===== config.mk =====
export PLATFORM = ihp-sg13g2
export DESIGN_NAME = uart_byte_rx
export DESIGN_NICKNAME = d
export VERILOG_FILES = /design/src/rtl/uart_pkg.sv /design/src/rtl/uart_rx_sync.sv /design/src/rtl/uart_byte_rx.sv
export SDC_FILE = /design/constraint.sdc
export NUM_CORES = 1
export LEC_CHECK = 0
export ABC_AREA = 1
export BUFFER_PORTS_ARGS = -buffer_cell sg13g2_buf_1
export CAP_MARGIN = 20
export CORE_UTILIZATION = 61
export CTS_BUF_LIST = sg13g2_buf_8
export CTS_CLUSTER_DIAMETER = 60
export DETAILED_ROUTE_END_ITERATION = 10
export HOLD_SLACK_MARGIN = 0.08
export PLACE_DENSITY = 0.94
export SLEW_MARGIN = 10
export SYNTH_ARGS = -nofsm -noshare
export SYNTH_HDL_FRONTEND = slang
export SYNTH_SLANG_ARGS = --single-unit

===== constraint.sdc =====
create_clock -name clk -period 1.7 [get_ports clk]
set_clock_uncertainty 0.1 [all_clocks]
set_input_delay 0.085 -clock clk [delete_from_list [all_inputs] [get_ports clk]]
set_output_delay 0.085 -clock clk [all_outputs]
set_load 0.05 [all_outputs]

===== src/rtl/uart_pkg.sv =====
// ============================================================================
//  Module   : uart_pkg
//  Brief    : Shared UART state encoding and default timing constants.
//  Revision : 1.0 - initial release
// ============================================================================
`default_nettype none

package uart_pkg;

    typedef enum logic [2:0] {
        ST_IDLE  = 3'd0,
        ST_START = 3'd1,
        ST_DATA  = 3'd2,
        ST_STOP  = 3'd3,
        ST_BREAK = 3'd4
    } uart_state_t;

    // 100 MHz system clock at 115200 baud
    localparam int c_CLKS_PER_BIT_DFLT = 868;
    localparam int c_IDLE_BITS_DFLT    = 20;

    localparam int c_DATA_BITS = 8;

    function automatic int half_bit(input int clks_per_bit);
        return clks_per_bit / 2;
    endfunction

endpackage

`default_nettype wire


===== src/rtl/uart_rx_sync.sv =====
// ============================================================================
//  Module   : uart_rx_sync
//  Brief    : Two-flop synchroniser with a parameterised reset value.
//  Revision : 1.0 - initial release
// ============================================================================
`default_nettype none

module uart_rx_sync #(
    parameter int               WIDTH     = 1,
    parameter logic [WIDTH-1:0] RESET_VAL = '1
) (
    input  logic             clk,
    input  logic             rst_n,
    input  logic [WIDTH-1:0] i_async,
    output logic [WIDTH-1:0] o_sync
);

    logic [WIDTH-1:0] r_meta;
    logic [WIDTH-1:0] r_sync;

    always_ff @(posedge clk) begin
        if (!rst_n) begin
            r_meta <= RESET_VAL;
            r_sync <= RESET_VAL;
        end else begin
            r_meta <= i_async;
            r_sync <= r_meta;
        end
    end

    assign o_sync = r_sync;

endmodule

`default_nettype wire


===== src/rtl/uart_byte_rx.sv =====
// ============================================================================
//  Module   : uart_byte_rx
//  Brief    : 8N1 UART receiver, mid-bit sampling, framing-error and idle flags.
//  Revision : 1.0 - initial release
// ============================================================================
`default_nettype none

module uart_byte_rx
    import uart_pkg::*;
#(
    parameter int CLKS_PER_BIT = c_CLKS_PER_BIT_DFLT,
    parameter int IDLE_BITS    = c_IDLE_BITS_DFLT
) (
    input  logic       clk,
    input  logic       rst_n,
    input  logic       rx,
    output logic [7:0] byte_data,
    output logic       byte_valid,
    output logic       frame_err,
    output logic       busy,
    output logic       rx_idle
);

    localparam int CW            = $clog2(CLKS_PER_BIT);
    localparam int c_IDLE_TERM   = IDLE_BITS * CLKS_PER_BIT;
    localparam int ITW           = $clog2(c_IDLE_TERM);

    localparam logic [CW-1:0]  c_HALF_M1   = CW'(half_bit(CLKS_PER_BIT) - 1);
    localparam logic [CW-1:0]  c_BIT_M1    = CW'(CLKS_PER_BIT - 1);
    localparam logic [CW-1:0]  c_CNT_ONE   = CW'(1);
    localparam logic [2:0]     c_IDX_LAST  = 3'(c_DATA_BITS - 1);
    localparam logic [ITW-1:0] c_IDLE_LAST = ITW'(c_IDLE_TERM - 1);
    localparam logic [ITW-1:0] c_IDLE_ONE  = ITW'(1);

    logic            w_rx_s;

    uart_state_t     r_state;
    uart_state_t     w_state_nxt;
    logic [CW-1:0]   r_cnt;
    logic [CW-1:0]   w_cnt_nxt;
    logic [2:0]      r_idx;
    logic [2:0]      w_idx_nxt;
    logic [7:0]      r_shift;
    logic [7:0]      w_shift_nxt;
    logic [7:0]      r_data;
    logic [7:0]      w_data_nxt;
    logic            r_valid;
    logic            w_valid_nxt;
    logic            r_ferr;
    logic            w_ferr_nxt;
    logic            w_cnt_zero;

    logic [ITW-1:0]  r_idle_cnt;
    logic            r_idle_armed;
    logic            r_rx_idle;

    uart_rx_sync #(
        .WIDTH     (1),
        .RESET_VAL (1'b1)
    ) u_sync (
        .clk     (clk),
        .rst_n   (rst_n),
        .i_async (rx),
        .o_sync  (w_rx_s)
    );

    assign w_cnt_zero = (r_cnt == '0);

    always_ff @(posedge clk) begin
        if (!rst_n) begin
            r_state <= ST_IDLE;
            r_cnt   <= '0;
            r_idx   <= '0;
            r_shift <= '0;
            r_data  <= '0;
            r_valid <= 1'b0;
            r_ferr  <= 1'b0;
        end else begin
            r_state <= w_state_nxt;
            r_cnt   <= w_cnt_nxt;
            r_idx   <= w_idx_nxt;
            r_shift <= w_shift_nxt;
            r_data  <= w_data_nxt;
            r_valid <= w_valid_nxt;
            r_ferr  <= w_ferr_nxt;
        end
    end

    always_comb begin
        w_state_nxt = r_state;
        w_cnt_nxt   = r_cnt;
        w_idx_nxt   = r_idx;
        w_shift_nxt = r_shift;
        w_data_nxt  = r_data;
        w_valid_nxt = 1'b0;
        w_ferr_nxt  = 1'b0;

        case (r_state)
            ST_IDLE: begin
                if (!w_rx_s) begin
                    w_state_nxt = ST_START;
                    w_cnt_nxt   = c_HALF_M1;
                end
            end

            ST_START: begin
                if (!w_cnt_zero) begin
                    w_cnt_nxt = r_cnt - c_CNT_ONE;
                end else if (!w_rx_s) begin
                    w_state_nxt = ST_DATA;
                    w_cnt_nxt   = c_BIT_M1;
                    w_idx_nxt   = '0;
                end else begin
                    // Line went back high before mid-start: treat as a glitch.
                    w_state_nxt = ST_IDLE;
                end
            end

            ST_DATA: begin
                if (!w_cnt_zero) begin
                    w_cnt_nxt = r_cnt - c_CNT_ONE;
                end else begin
                    w_shift_nxt[r_idx] = w_rx_s;
                    w_cnt_nxt          = c_BIT_M1;
                    if (r_idx == c_IDX_LAST) begin
                        w_state_nxt = ST_STOP;
                    end else begin
                        w_idx_nxt = r_idx + 3'd1;
                    end
                end
            end

            ST_STOP: begin
                if (!w_cnt_zero) begin
                    w_cnt_nxt = r_cnt - c_CNT_ONE;
                end else if (w_rx_s) begin
                    w_data_nxt  = r_shift;
                    w_valid_nxt = 1'b1;
                    w_state_nxt = ST_IDLE;
                end else begin
                    w_ferr_nxt  = 1'b1;
                    w_state_nxt = ST_BREAK;
                end
            end

            ST_BREAK: begin
                // A held-low line stays here silently until it is released.
                if (w_rx_s) begin
                    w_state_nxt = ST_IDLE;
                end
            end

            default: begin
                w_state_nxt = ST_IDLE;
            end
        endcase
    end

    // Idle timer: armed by a good byte, fires once after a quiet line.
    always_ff @(posedge clk) begin
        if (!rst_n) begin
            r_idle_cnt   <= '0;
            r_idle_armed <= 1'b0;
            r_rx_idle    <= 1'b0;
        end else begin
            r_rx_idle <= 1'b0;
            if (w_valid_nxt) begin
                r_idle_armed <= 1'b1;
            end
            if ((r_state == ST_IDLE) && w_rx_s && r_idle_armed) begin
                if (r_idle_cnt == c_IDLE_LAST) begin
                    r_rx_idle    <= 1'b1;
                    r_idle_armed <= 1'b0;
                    r_idle_cnt   <= '0;
                end else begin
                    r_idle_cnt <= r_idle_cnt + c_IDLE_ONE;
                end
            end else begin
                r_idle_cnt <= '0;
            end
        end
    end

    assign byte_data  = r_data;
    assign byte_valid = r_valid;
    assign frame_err  = r_ferr;
    assign busy       = (r_state != ST_IDLE);
    assign rx_idle    = r_rx_idle;

endmodule

`default_nettype wire


==> flow_metrics.py <==
metrics = {
    "outcome": {
        "status": "finished, final reports clean",
    },
    "route": {
        "metal2Wirelength_um": 4110,
        "wl_metal4_um": 542,
        "drtPass1Iterations": 4,
        "wl_per_cell_um": 18.2,
        "wl_um": 7620,
        "vias": 2315,
        "dr.first_iter.drc_count": 144,
        "drcViolationCount": 0,
        "via_per_inst": 5.53,
        "ant_nets": 0,
        "wl_metal3_um": 2960,
    },
    "sta": {
        "drv_fanout": 0,
        "tns_ps": 0,
        "fmax_mhz": 636,
        "setup_viol": 0,
        "period_minus_slack_ps": 1570,
        "relSlewSlack_pct": 88.6,
        "hold_viol": 0,
        "drv_slew": 0,
        "grt_setup_unrepaired": "true",
        "min_period_over_period_pct": 92.5,
        "finalWorstSetupSlack_ps": 128,
        "worst_slew_pin_slew_ps": 285,
    },
    "global_routing": {
        "grt_pass1_vias": 2161,
        "track_usage_pct": 7.19,
        "grt_max_degree": 9,
        "antenna_found_initial": 0,
        "grt_pass1_wl_um": 12700,
        "grt-ovfl-total": 0,
    },
    "clock_tree": {
        "h-tree-depth": 3,
        "cts_inserted_buffers": 9,
        "path_clk_slew_ps": 30,
        "root_buffer": "buf_8",
        "cts_tree": "built",
        "cts.sinks": 53,
        "clkLatencyLatePin_ps": 180,
        "cts_buffer_depth": 2,
    },
    "synthesis": {
        "ys_types": 26,
        "synthTopCellsByCount": "nor2_1, dfrbpq_1, nand2_1",
        "yosys.area_share.simple_pct": 33.1,
        "synth.avg_cell_area_um2": 14.9,
        "yosysSeqAreaShare_pct": 53.1,
        "yosysTopAreaCellShare_pct": 53.1,
        "synth_warnings": 1,
        "synth_most_common_cell": "nor2_1",
        "synthMuxAreaShare_pct": 0,
        "netlist_area_mm2": 0.00489,
        "synthCells": 329,
        "synth_ff_type": "dfrbpq_1",
        "synth-xor-area-share_pct": 1.48,
        "synth_area_leader_cell": "dfrbpq_1",
        "synthTopCellsByArea": "dfrbpq_1, nor2_1, nand2_1",
        "synth_compound_area_share_pct": 5.57,
        "synth_comb_area_leader": "simple AND/OR/NAND/NOR gates",
        "ys_seq_elements": 53,
    },
    "worst_setup_path": {
        "crit_path_end_kind": "register",
        "critical_path.max_fanout": 4,
        "path_class": "register to register",
        "cp.arrival_ps": 1520,
        "cp-start-kind": "register",
        "required_ps": 1650,
    },
    "floorplan": {
        "dieWidth_um": 125,
        "start_util_pct": 63.3,
        "num_tap_cells": 0,
        "core_mm2": 0.00772,
        "dieArea_mm2": 0.0155,
        "pin_count": 15,
        "rows": 23,
        "die_h_um": 125,
    },
    "placement": {
        "dp_hpwl_um": 5760,
        "preCtsSetupSlack_ps": 133,
        "place_congestion": 0.446,
        "numPortBuffers": 14,
        "post_dp_cell_area_mm2": 0.00537,
    },
    "cells_and_area": {
        "antenna_cells": 0,
        "synthToLayoutAreaGrowth_pct": 16.3,
        "stdcell_area_mm2": 0.00569,
        "final_nets": 421,
        "final_util_pct": 73.7,
        "drive_gt1_share_pct": 5.97,
    },
    "power_and_ir_drop": {
        "powerDensity_mw_per_mm2": 578,
        "cellLeakagePower_uw": 0.156,
        "vdd_drop_max_mv": 3.99,
        "total_power_uw": 3290,
    },
    "run": {
        "max_cap_violations": 0,
    },
    "min_path": {
        "hp-class": "register to register",
    },
}
## critical path, cell delays in order, from the launching register on
cell and delay, ps:
dfrbpq_1 200, nand2_1 100, nor3_2 100, nand3_1 140, nor3_2 150, nand3_1 220, nor3_2 170, nand2_1 100
nand2b_1 50, nor2b_1 110
## logic make-up after synthesis
logic type / Yosys count
simple gates: 192
other cells: 1
buf+inv: 48
xor+xnor: 5
flops: 53
compound gates: 30
## registers in the layout, summed over array words and instances (netlist names)
register / count
r_idx: 3
byte_valid: 1
rx_idle: 1
r_idle_armed: 1
r_state: 3
r_cnt: 10
u_sync.r_meta: 1
r_idle_cnt: 15
frame_err: 1
u_sync.o_sync: 1
r_shift: 8
byte_data: 8
## per-layer routing
metal | vias to the layer above | share of wire (%) | global-route usage, %
Metal5 | - | 0.092 | 0
Metal4 | 2 | 7.1 | 0.152
Metal3 | 98 | 39 | 9.39
Metal2 | 986 | 54 | 20.8
Metal1 | 1229 | - | -
## per-stage QoR
step	hold WS, ps	std cells
floorplan	81.8	381
global placement	141	401
detailed placement	156	401
CTS	172	416
global route	170	419
finish	171	419
## final timing paths
path                 startpoint              to  slack [ps]  cells past startpoint
hold reg to reg   u_sync.r_meta   u_sync.o_sync         170                      1
setup reg to reg  r_idle_cnt[0]  r_idle_cnt[14]         130                      9
hold / removal    u_sync.r_meta   u_sync.o_sync         170                      1
setup / recovery  r_idle_cnt[0]  r_idle_cnt[14]         130                      9
## layout by cell type (no fill, tap or decap)
cell	count
nor2b_1	6
buf_8	9
inv_2	2
inv_1	41
dfrbpq_1	53
buf_1	28
and3_1	3
nor4_1	4
nor3_2	5
nand3b_1	1
inv_4	1
nor2_2	4
dlygate4sd3_1	3
and2_1	2
nor3_1	25
nand2b_1	6
buf_2	1
xnor2_1	4
nand2_1	51
nand4_1	8
tiehi	53
o21ai_1	6
buf_4	1
xor2_1	1
nand3_1	15
nand2_2	2
a21oi_1	24
nor2_1	60
## cell type report
class | instances | area [um^2]
Sequential cell | 53 | 2600
Multi-Input combinational cell | 227 | 1970
Tie cell | 53 | 385
Timing Repair Buffer | 33 | 276
Fill cell | 333 | 2030
Clock inverter | 3 | 16.3
Clock buffer | 9 | 212
Inverter | 41 | 232
## where the power goes
part           switching (uW)  internal, uW
registers                66.2          1850
clock network             297           395
logic                     453           229
## what timing repair did
| item | in CTS | in global routing |
|---|---|---|
| hold buffers | 3 | 0 |
| setup buffers | 0 | 3 |
| setup endpoints to repair | 0 | 17 |
| hold endpoints to repair | 4 | 0 |
| gates resized for setup | 0 | 4 |
Note: power is estimated with default switching activity, not from simulation.
